## src/rtl/typed_fifo.sv

```systemverilog
// typed_fifo -- synchronous valid/ready FIFO with a type-parameterised payload.
//
// Parameters:
//   T            element type (any packed type), default bit [7:0]
//   DEPTH        number of storage entries (>= 1, any value)
//   FALL_THROUGH 1 = an element offered to an empty FIFO is presented on the
//                output in the same cycle; 0 = registered, one-cycle latency
//
// Ports:
//   clk, rst             clock and synchronous active-high reset
//   in_valid/in_ready    producer handshake, in_data is the element offered
//   out_valid/out_ready  consumer handshake, out_data is the head element
//   count                occupancy, only when TYPED_FIFO_COUNT_EN is defined
//
// Optional feature macro: TYPED_FIFO_COUNT_EN (adds the count output port).
module typed_fifo #(
   parameter type T            = bit [7:0],
   parameter int  DEPTH        = 4,
   parameter bit  FALL_THROUGH = 1'b0
) (
   input  logic clk,
   input  logic rst,
   input  logic in_valid,
   output logic in_ready,
   input  T     in_data,
   output logic out_valid,
   input  logic out_ready,
   output T     out_data
`ifdef TYPED_FIFO_COUNT_EN
   ,
   output logic [$clog2(DEPTH+1)-1:0] count
`endif
);

   localparam int CW = $clog2(DEPTH + 1);
   localparam int PW = (DEPTH > 1) ? $clog2(DEPTH) : 1;
   localparam logic [CW-1:0] OCC_FULL = CW'(DEPTH);
   localparam logic [PW-1:0] PTR_LAST = PW'(DEPTH - 1);

   T              mem [DEPTH];
   logic [PW-1:0] wr_ptr_reg, wr_ptr_next;
   logic [PW-1:0] rd_ptr_reg, rd_ptr_next;
   logic [CW-1:0] occ_reg, occ_next;
   logic          empty, full, bypass, push, pop;
   T              head;

   assign empty    = (occ_reg == '0);
   assign full     = (occ_reg == OCC_FULL);
   // Depends only on registered occupancy: no push-on-pop when full.
   assign in_ready = !full;

   // Head read as an explicit compare-mux so non-power-of-two depths never
   // index past the array.
   always_comb begin
      head = mem[0];
      for (int i = 0; i < DEPTH; i++) begin
         if (rd_ptr_reg == PW'(i)) head = mem[i];
      end
   end

   generate
      if (FALL_THROUGH) begin : g_ft
         // Empty FIFO forwards the producer straight to the consumer; if the
         // consumer takes it, storage is never touched.
         assign out_valid = empty ? in_valid : 1'b1;
         assign out_data  = empty ? in_data : head;
         assign bypass    = empty & in_valid & out_ready;
      end else begin : g_reg
         assign out_valid = !empty;
         assign out_data  = head;
         assign bypass    = 1'b0;
      end
   endgenerate

   assign push = in_valid & in_ready & ~bypass;
   assign pop  = out_valid & out_ready & ~bypass;

   always_comb begin
      wr_ptr_next = wr_ptr_reg;
      rd_ptr_next = rd_ptr_reg;
      occ_next    = occ_reg;
      if (push) wr_ptr_next = (wr_ptr_reg == PTR_LAST) ? '0 : wr_ptr_reg + PW'(1);
      if (pop)  rd_ptr_next = (rd_ptr_reg == PTR_LAST) ? '0 : rd_ptr_reg + PW'(1);
      if (push && !pop) occ_next = occ_reg + CW'(1);
      else if (pop && !push) occ_next = occ_reg - CW'(1);
   end

   always_ff @(posedge clk) begin
      if (rst) begin
         wr_ptr_reg <= '0;
         rd_ptr_reg <= '0;
         occ_reg    <= '0;
      end else begin
         wr_ptr_reg <= wr_ptr_next;
         rd_ptr_reg <= rd_ptr_next;
         occ_reg    <= occ_next;
      end
   end

   // Storage is cleared on reset so out_data reads '0 until first written.
   always_ff @(posedge clk) begin
      for (int i = 0; i < DEPTH; i++) begin
         if (rst) mem[i] <= '0;
         else if (push && wr_ptr_reg == PW'(i)) mem[i] <= in_data;
      end
   end

`ifdef TYPED_FIFO_COUNT_EN
   assign count = occ_reg;
`endif

endmodule

```

## config.mk

```make
export PLATFORM = asap7
export DESIGN_NAME = typed_fifo
export DESIGN_NICKNAME = d
export VERILOG_FILES = /design/src/rtl/typed_fifo.sv
export SDC_FILE = /design/constraint.sdc
export NUM_CORES = 1
export LEC_CHECK = 0
export BUFFER_PORTS_ARGS = -buffer_cell BUFx2_ASAP7_75t_R
export CAP_MARGIN = 20
export CORE_MARGIN = 1
export CORE_UTILIZATION = 50
export CORNER = TC
export DETAILED_ROUTE_END_ITERATION = 16
export PLACE_DENSITY_LB_ADDON = 0.15
export SYNTH_ARGS = -nofsm -noshare
export SYNTH_HDL_FRONTEND = slang
export SYNTH_SLANG_ARGS = --single-unit
```

## constraint.sdc

```tcl
# times in ps, capacitances in fF
create_clock -name clk -period 280 [get_ports clk]
set_input_delay 28 -clock clk [delete_from_list [all_inputs] [get_ports clk]]
set_output_delay 28 -clock clk [all_outputs]
set_load 5 [all_outputs]
```

==> flow_summary.yaml, run 1 <==
status:
  status: "completed"
global_routing:
  grt_max_degree: 37
  gr-usage-all-layers: 0.0693
  grt.overflow.total: 0
  use_m2: 0.153
  grtUsagem3: 0.137
  grt_pass1_vias: 1806
  grt_pass1_wl_um: 796
  m4_usage: 0.0255
  grt-busiest-layer: "M2"
sta:
  drv_slew: 0
  min_period_ps: 277
  tns_ps: 0
  setup_violations: 0
  hold_viol_final: 0
  slew_headroom: 0.745
  period_share: 0.988
  fmax_ghz: 3.61
  grt_setup_unrepaired: "true"
  holdWs_ps: 5.47
  finalWorstSetupSlack_ps: 3.26
  fin_worst_skew_ps: 4.16
  tightest_slew_ps: 81.7
layout:
  area_growth_pct: 10.8
  drive_gt1_frac: 0.430
  largest_register_ffs: 32
  fin_nets: 253
  mostFrequentLayoutCells: "NAND2x1, OA211x2, DFFHQNx1, BUFx2, INVx1"
  num_antenna_cells: 0
  final_common_cell: "NAND2x1"
  fin_cells: 296
synth:
  synthXorXnorAreaFrac: 0.0277
  synth_area_um2: 28.9
  synth_seq_cells: 39
  synth_compound_area_frac: 0.292
  synth_comb_area_leader: "compound AO/OA/AOI/OAI gates"
  avgSynthCellArea_um2: 0.132
  synth_fa_ha_area_frac: 0
  yosysWarningCount: 1
  synth_seq_area_share: 0.393
  synth.distinct_cells: 26
  syn-num-nets: 231
  synthCells: 219
  yosys.area_share.simple: 0.193
place:
  globalplace.congestion: 0.514
  portBuffers: 21
  hpwl_um: 318
  dp_slack_ps: 43.6
  dp_cells: 285
cts:
  cts_htree_levels: 2
  cts_made_buffers: 5
  clkLatencyLatePin_ps: 52
  cts_sinks: 39
  clock_path_buffers: 2
  clkSlewWorstSetupHoldPaths_ps: 36
  postCtsSetupRepairBufs: 0
  cts-root-buf: "BUFx2"
  tritoncts: "built"
floorplanning:
  core_um2: 55.1
  fp.dieH_um: 9.61
  initial_core_util: 0.525
  die_w_um: 9.61
  rows: 27
  design.portCount: 22
  die_area_um2: 92.3
route:
  vias: 1926
  dr.first_iter.drc_count: 33
  viasPerCell: 6.51
  drt_first_pass_iters: 2
  drc: 0
  m2_length_um: 207
  wl_per_cell_um: 1.62
  wl_m4_um: 32
  routed_wl_um: 479
  ant_nets: 0
  wl_m3_um: 225
critical_path:
  setup.worst_path.start_class: "flip-flop"
  slowest_delay_ps: 60
  r2r_start: "occ_reg[1]"
  rr_endpoint: "mem[2][5]"
  crit_chain: "BUFx10 > NAND2x1 > OA211x2 > AO21x1 > BUFx3"
  crit_cells: 5
  critPathKind: "reg2out"
  r2r_cells: 4
  critPathBufInv: 2
  crit_slowest_cell: "DFFHQNx1"
  endpoint_kind: "output pin"
  worstPathRequired_ps: 252
  cp_data_arrival_time_ps: 249
  rrSetupSlack_ps: 42
  crit_fanout: 33
  crit_family: "flip-flops"
min_path:
  whs_endpoint: "mem[0][2]"
  min_path_cells: 2
  holdCritPathClass: "in2reg"
  min_from: "in_data[2]"
run:
  max-cap-violations: 0
pwr:
  ir_drop_mv: 3.37
  p_per_area_nw_per_um2: 12800
  p_leak_nw: 29.0
-- layer usage --
metal / up-vias / share of wire
M5: 0 / 0.029
M4: 16 / 0.067
M6: 0 / 0
M2: 1039 / 0.43
M1: 792 / -
M7: - / 0
M3: 79 / 0.47
-- power breakdown --
part           switching (mW)  internal, mW  total [mW]
logic                  0.0607        0.0628       0.124
registers              0.0116         0.182       0.194
clock network          0.0526        0.0401      0.0927
-- what timing repair did --
action | 4_1_cts | 5_1_grt
pin swaps | 0 | 0
gates resized for setup | 5 | 4
endpoints found under the setup margin | 8 | 8
hold buffers | 3 | 0
hold endpoints to repair | 3 | 0
-- synthesized netlist by cell type --
cell / instances / area, µm²
AND2x4: 1 / 0.146
OA21x2: 9 / 0.919
BUFx12f: 1 / 0.262
NOR2x1: 1 / 0.0875
NOR3x1: 1 / 0.160
OAI21x1: 2 / 0.233
BUFx2: 8 / 0.583
OR2x2: 1 / 0.0875
AOI21x1: 2 / 0.233
BUFx3: 2 / 0.175
AND2x2: 4 / 0.350
AO21x1: 19 / 1.66
DFFHQNx1: 39 / 11.4
AND3x1: 5 / 0.437
NAND2x2: 1 / 0.146
BUFx6f: 5 / 0.729
AO211x2: 2 / 0.467
XNOR2x2: 3 / 0.481
NAND3x1: 1 / 0.160
OA211x2: 41 / 4.78
INVx1: 21 / 0.919
AOI22x1: 1 / 0.146
XOR2x2: 2 / 0.321
OR3x1: 3 / 0.262
NAND2x1: 43 / 3.76
INVx2: 1 / 0.0583
-- kinds of logic after synthesis --
kind of cell / count (synthesis)
AOI/OAI and AO/OA: 76
xor gates and xnor gates: 5
buffers and inverters: 38
DFF: 39
and+or+nand+nor: 61
-- layout make-up --
cell class	count	area, µm²
Clock buffer	8	0.714
Fill cell	314	23.0
Inverter	22	0.977
Multi-Input combinational cell	142	14.8
Sequential cell	39	11.4
Tap cell	54	1.57
Timing Repair Buffer	31	2.60
-- metrics by stage --
stage,utilization,instance area (µm²),power (mW)
6_report,0.582,32.1,0.410
5_1_grt,0.582,32.1,0.421
2_1_floorplan,-,28.9,0.304
3_5_place_dp,0.562,31.0,0.321
3_3_place_gp,0.562,31.0,0.321
4_1_cts,0.581,32.0,0.411
-- how the worst max path moves through the flow --
stage	end	start	slack (ps)
finish	out_data[4]	rd_ptr_reg[1]	3
global route	out_data[1]	rd_ptr_reg[1]	-8
CTS	out_data[3]	rd_ptr_reg[1]	0.08
detailed placement	mem[2][0]	occ_reg[1]	44
global placement	mem[2][2]	occ_reg[1]	45
floorplan	out_data[4]	rd_ptr_reg[1]	54
(Power assumes the default switching activity.)
==> inputs of run 2 (changes only) <==
--- a/config.mk
+++ b/config.mk
@@ -7,8 +7,10 @@
 export LEC_CHECK = 0
 export BUFFER_PORTS_ARGS = -buffer_cell BUFx2_ASAP7_75t_R
 export CAP_MARGIN = 20
+export CELL_PAD_IN_SITES_DETAIL_PLACEMENT = 1
+export CELL_PAD_IN_SITES_GLOBAL_PLACEMENT = 2
 export CORE_MARGIN = 1
-export CORE_UTILIZATION = 50
+export CORE_UTILIZATION = 39
 export CORNER = TC
 export DETAILED_ROUTE_END_ITERATION = 16
 export PLACE_DENSITY_LB_ADDON = 0.15
==> flow_summary.yaml, run 2 (synthesis results as in run 1) <==
pwr:
  ir_drop_mv: 3.32
  p_per_area_nw_per_um2: 13500
  p_leak_nw: 29.8
sta:
  grt_setup_unrepaired: "true"
  drv_slew: 0
  period_share: 1.01
  finalWorstSetupSlack_ps: -2.94
  setup_violations: 2
  slew_headroom: 0.737
  tightest_slew_ps: 84.1
  min_period_ps: 283
  fmax_ghz: 3.53
  hold_viol_final: 0
  fin_worst_skew_ps: 4.34
layout:
  num_antenna_cells: 0
  largest_register_ffs: 32
  area_growth_pct: 13.6
  final_common_cell: "NAND2x1"
  final_area_um2: 32.9
  fin_nets: 256
  drive_gt1_frac: 0.437
  fill_cells: 487
  regArea_um2: 11.4
  multi_input_area_um2: 14.8
  fin_cells: 307
  mostFrequentLayoutCells: "NAND2x1, OA211x2, DFFHQNx1, BUFx2, INVx1"
floorplanning:
  die_area_um2: 113
  core_um2: 71.9
  rows: 31
  design.portCount: 22
  initial_core_util: 0.403
  fp.dieH_um: 10.6
  die_w_um: 10.6
critical_path:
  setup.worst_path.start_class: "flip-flop"
  crit_slowest_cell: "DFFHQNx1"
  slowest_delay_ps: 60
  cp_data_arrival_time_ps: 255
  crit_chain: "BUFx10 > NAND2x1 > OA211x2 > AO21x1 > BUFx3"
  r2r_cells: 4
  crit_family: "flip-flops"
  crit_cells: 5
  endpoint_kind: "output pin"
  crit_fanout: 33
  worstPathRequired_ps: 252
  critPathKind: "reg2out"
  critPathBufInv: 2
status:
  violations: "negative setup slack"
  status: "finished, violations left"
route:
  wl_m4_um: 37
  wl_m3_um: 270
  dr.first_iter.drc_count: 77
  routed_wl_um: 554
  drt_first_pass_iters: 6
  wl_per_cell_um: 1.80
  vias: 1974
  viasPerCell: 6.43
  ant_nets: 0
  m2_length_um: 234
  drc: 0
run:
  max-cap-violations: 0
global_routing:
  grt.overflow.total: 0
  grt_pass1_wl_um: 914
  grt_pass1_vias: 1979
  grt_max_degree: 37
  gr-usage-all-layers: 0.0640
min_path:
  holdCritPathClass: "in2reg"
  min_path_cells: 2
place:
  place_area_um2: 31.3
  dp_cells: 294
  portBuffers: 21
  hpwl_um: 374
  dp_slack_ps: 35.1
  globalplace.congestion: 0.515
cts:
  tritoncts: "built"
  cts_htree_levels: 2
  clkLatencyLatePin_ps: 54
  clkSlewWorstSetupHoldPaths_ps: 38
  clock_path_buffers: 2
  cts_made_buffers: 5
  cts_sinks: 39
  cts-root-buf: "BUFx2"
[run 2: routing by layer]
layer / global-route usage / part of all wire
M6: 0 / 0
M4: 0.0210 / 0.067
M7: 0 / 0
M5: 0.0174 / 0.023
M3: 0.133 / 0.49
M2: 0.138 / 0.42
[run 2: worst paths after layout]
kind | slack, ps | end | start
hold reg to reg | 80 | wr_ptr_reg[1] | wr_ptr_reg[1]
setup / recovery | -3 | out_data[6] | rd_ptr_reg[1]
setup reg to reg | 33 | mem[2][7] | occ_reg[1]
hold / removal | 4 | mem[0][4] | in_data[4]
[run 2: through the flow]
stage,utilization,hold WS (ps),setup TNS (ps),power (mW)
final,0.457,3.68,-4.34,0.445
after global placement,0.435,47.3,0,0.323
after CTS,0.454,1.73,-2.24,0.446
after floorplan,-,22.7,0,0.304
after detailed placement,0.435,47.9,0,0.324
after global routing,0.457,0.380,-54.7,0.457
[run 2: timing repair]
action	CTS	global route
endpoints found under the setup margin	8	8
hold endpoints to repair	3	3
setup buffers	0	0
gates resized for setup	7	2
hold buffers	2	3
[run 2: layout make-up]
cell class	count	area share
sequential	39	0.346
timing repair buffer	34	0.0861
clock buffer	8	0.0315
inverter	22	0.0297
tap	62	0.0550
multi-input combinational	142	0.452
[run 2: power by group]
part	total, mW	internal [mW]	switching, mW
Sequential	0.194	0.182	0.0120
Combinational	0.126	0.0637	0.0625
Clock	0.124	0.0664	0.0580
==> inputs of run 3 (changes only) <==
--- a/config.mk
+++ b/config.mk
@@ -13,7 +13,7 @@
 export CORE_UTILIZATION = 39
 export CORNER = TC
 export DETAILED_ROUTE_END_ITERATION = 16
-export PLACE_DENSITY_LB_ADDON = 0.15
+export PLACE_DENSITY = 0.85
 export SYNTH_ARGS = -nofsm -noshare
 export SYNTH_HDL_FRONTEND = slang
 export SYNTH_SLANG_ARGS = --single-unit
==> flow_summary.yaml, run 3 (synthesis results as in run 1) <==
pwr:
  p_per_area_nw_per_um2: 12800
  total_power_mw: 0.419
  ir_drop_mv: 2.76
  p_leak_nw: 29.8
cts:
  cts-root-buf: "BUFx2"
  clock_path_buffers: 2
  tritoncts: "built"
  clkSlewWorstSetupHoldPaths_ps: 38
  clkLatencyLatePin_ps: 54
  cts_made_buffers: 5
  cts_htree_levels: 2
  cts_sinks: 39
floorplanning:
  design.portCount: 22
  fp.dieH_um: 10.6
  rows: 31
  die_w_um: 10.6
  initial_core_util: 0.403
  core_um2: 71.9
  die_area_um2: 113
layout:
  fin_nets: 255
  largest_register_ffs: 32
  final_area_um2: 32.7
  fin_util: 0.455
  drive_gt1_frac: 0.443
  num_antenna_cells: 0
  area_growth_pct: 13.0
  mostFrequentLayoutCells: "NAND2x1, OA211x2, DFFHQNx1, INVx1, BUFx2"
  final_common_cell: "NAND2x1"
sta:
  tightest_slew_ps: 90.7
  period_share: 0.997
  hold_viol_final: 0
  drv_slew: 0
  finalWorstSetupSlack_ps: 0.885
  fin_worst_skew_ps: 3.82
  fmax_ghz: 3.58
  setup_violations: 0
  min_period_ps: 279
  grt_setup_unrepaired: "true"
  slew_headroom: 0.716
route:
  routed_wl_um: 521
  vias: 1939
  wl_per_cell_um: 1.70
  ant_nets: 0
  dr.first_iter.drc_count: 44
  drt_first_pass_iters: 3
  viasPerCell: 6.34
  drc: 0
critical_path:
  crit_chain: "BUFx10 > NAND2x1 > OA211x2 > AO21x1 > BUFx3"
  setup.worst_path.start_class: "flip-flop"
  crit_slowest_cell: "DFFHQNx1"
  endpoint_kind: "output pin"
  rrSetupSlack_ps: 41
  crit_family: "flip-flops"
  slowest_delay_ps: 60
  cp_data_arrival_time_ps: 251
  worstPathRequired_ps: 252
  critPathKind: "reg2out"
  crit_fanout: 33
  critPathBufInv: 2
status:
  status: "completed"
place:
  dp_slack_ps: 42.6
  portBuffers: 21
  globalplace.congestion: 0.507
  place_area_um2: 31.3
  hpwl_um: 357
global_routing:
  grt_max_degree: 34
  grt_pass1_wl_um: 843
  gr-usage-all-layers: 0.0595
  grt.overflow.total: 0
  grt_pass1_vias: 1833
min_path:
  holdCritPathClass: "in2reg"
run:
  max-cap-violations: 0
-- run 3: per-stage QoR --
step | setup TNS [ps] | cells | hold slack [ps]
final | 0 | 306 | 3.97
after detailed placement | 0 | 294 | 48.1
after floorplan | 0 | 219 | 22.7
after CTS | -0.730 | 305 | 2.40
after global placement | 0 | 294 | 47.5
after global routing | -53.8 | 306 | 0.0586
-- run 3: area by class of cell --
class,count,area [µm²]
Clock inverter,1,0.0729
Sequential cell,39,11.4
Multi-Input combinational cell,142,14.9
Timing Repair Buffer,33,2.89
Fill cell,483,39.1
Clock buffer,7,0.685
Inverter,22,0.977
Tap cell,62,1.81
-- run 3: per-layer routing --
layer | wire [µm] | up-vias | GRT usage
M6 | 0 | 0 | 0
M2 | 231 | 1071 | 0.138
M4 | 25 | 16 | 0.0192
M3 | 248 | 56 | 0.114
M1 | - | 796 | -
M7 | 0 | - | 0
M5 | 15 | 0 | 0.0193
-- run 3: what timing repair did --
item | in CTS | in global routing
endpoints found under the hold margin | 3 | 1
setup buffers | 1 | 0
resized for setup | 8 | 3
setup endpoints to repair | 8 | 8
hold buffers | 2 | 1
-- run 3: worst paths after layout --
kind / from / endpoint / cells after the start
min: in_data[1] / mem[1][1] / 2
max: rd_ptr_reg[1] / out_data[6] / 5
max reg2reg: occ_reg[1] / mem[1][3] / 3
min reg2reg: wr_ptr_reg[1] / wr_ptr_reg[1] / 2
-- run 3: report_power, final --
part           switching, mW  total, mW  internal (mW)  leakage (nW)
sequential            0.0124      0.195          0.182          8.73
combinational         0.0617      0.127         0.0655          20.2
clock                 0.0566     0.0977         0.0411         0.861
total                  0.131      0.419          0.289          29.8
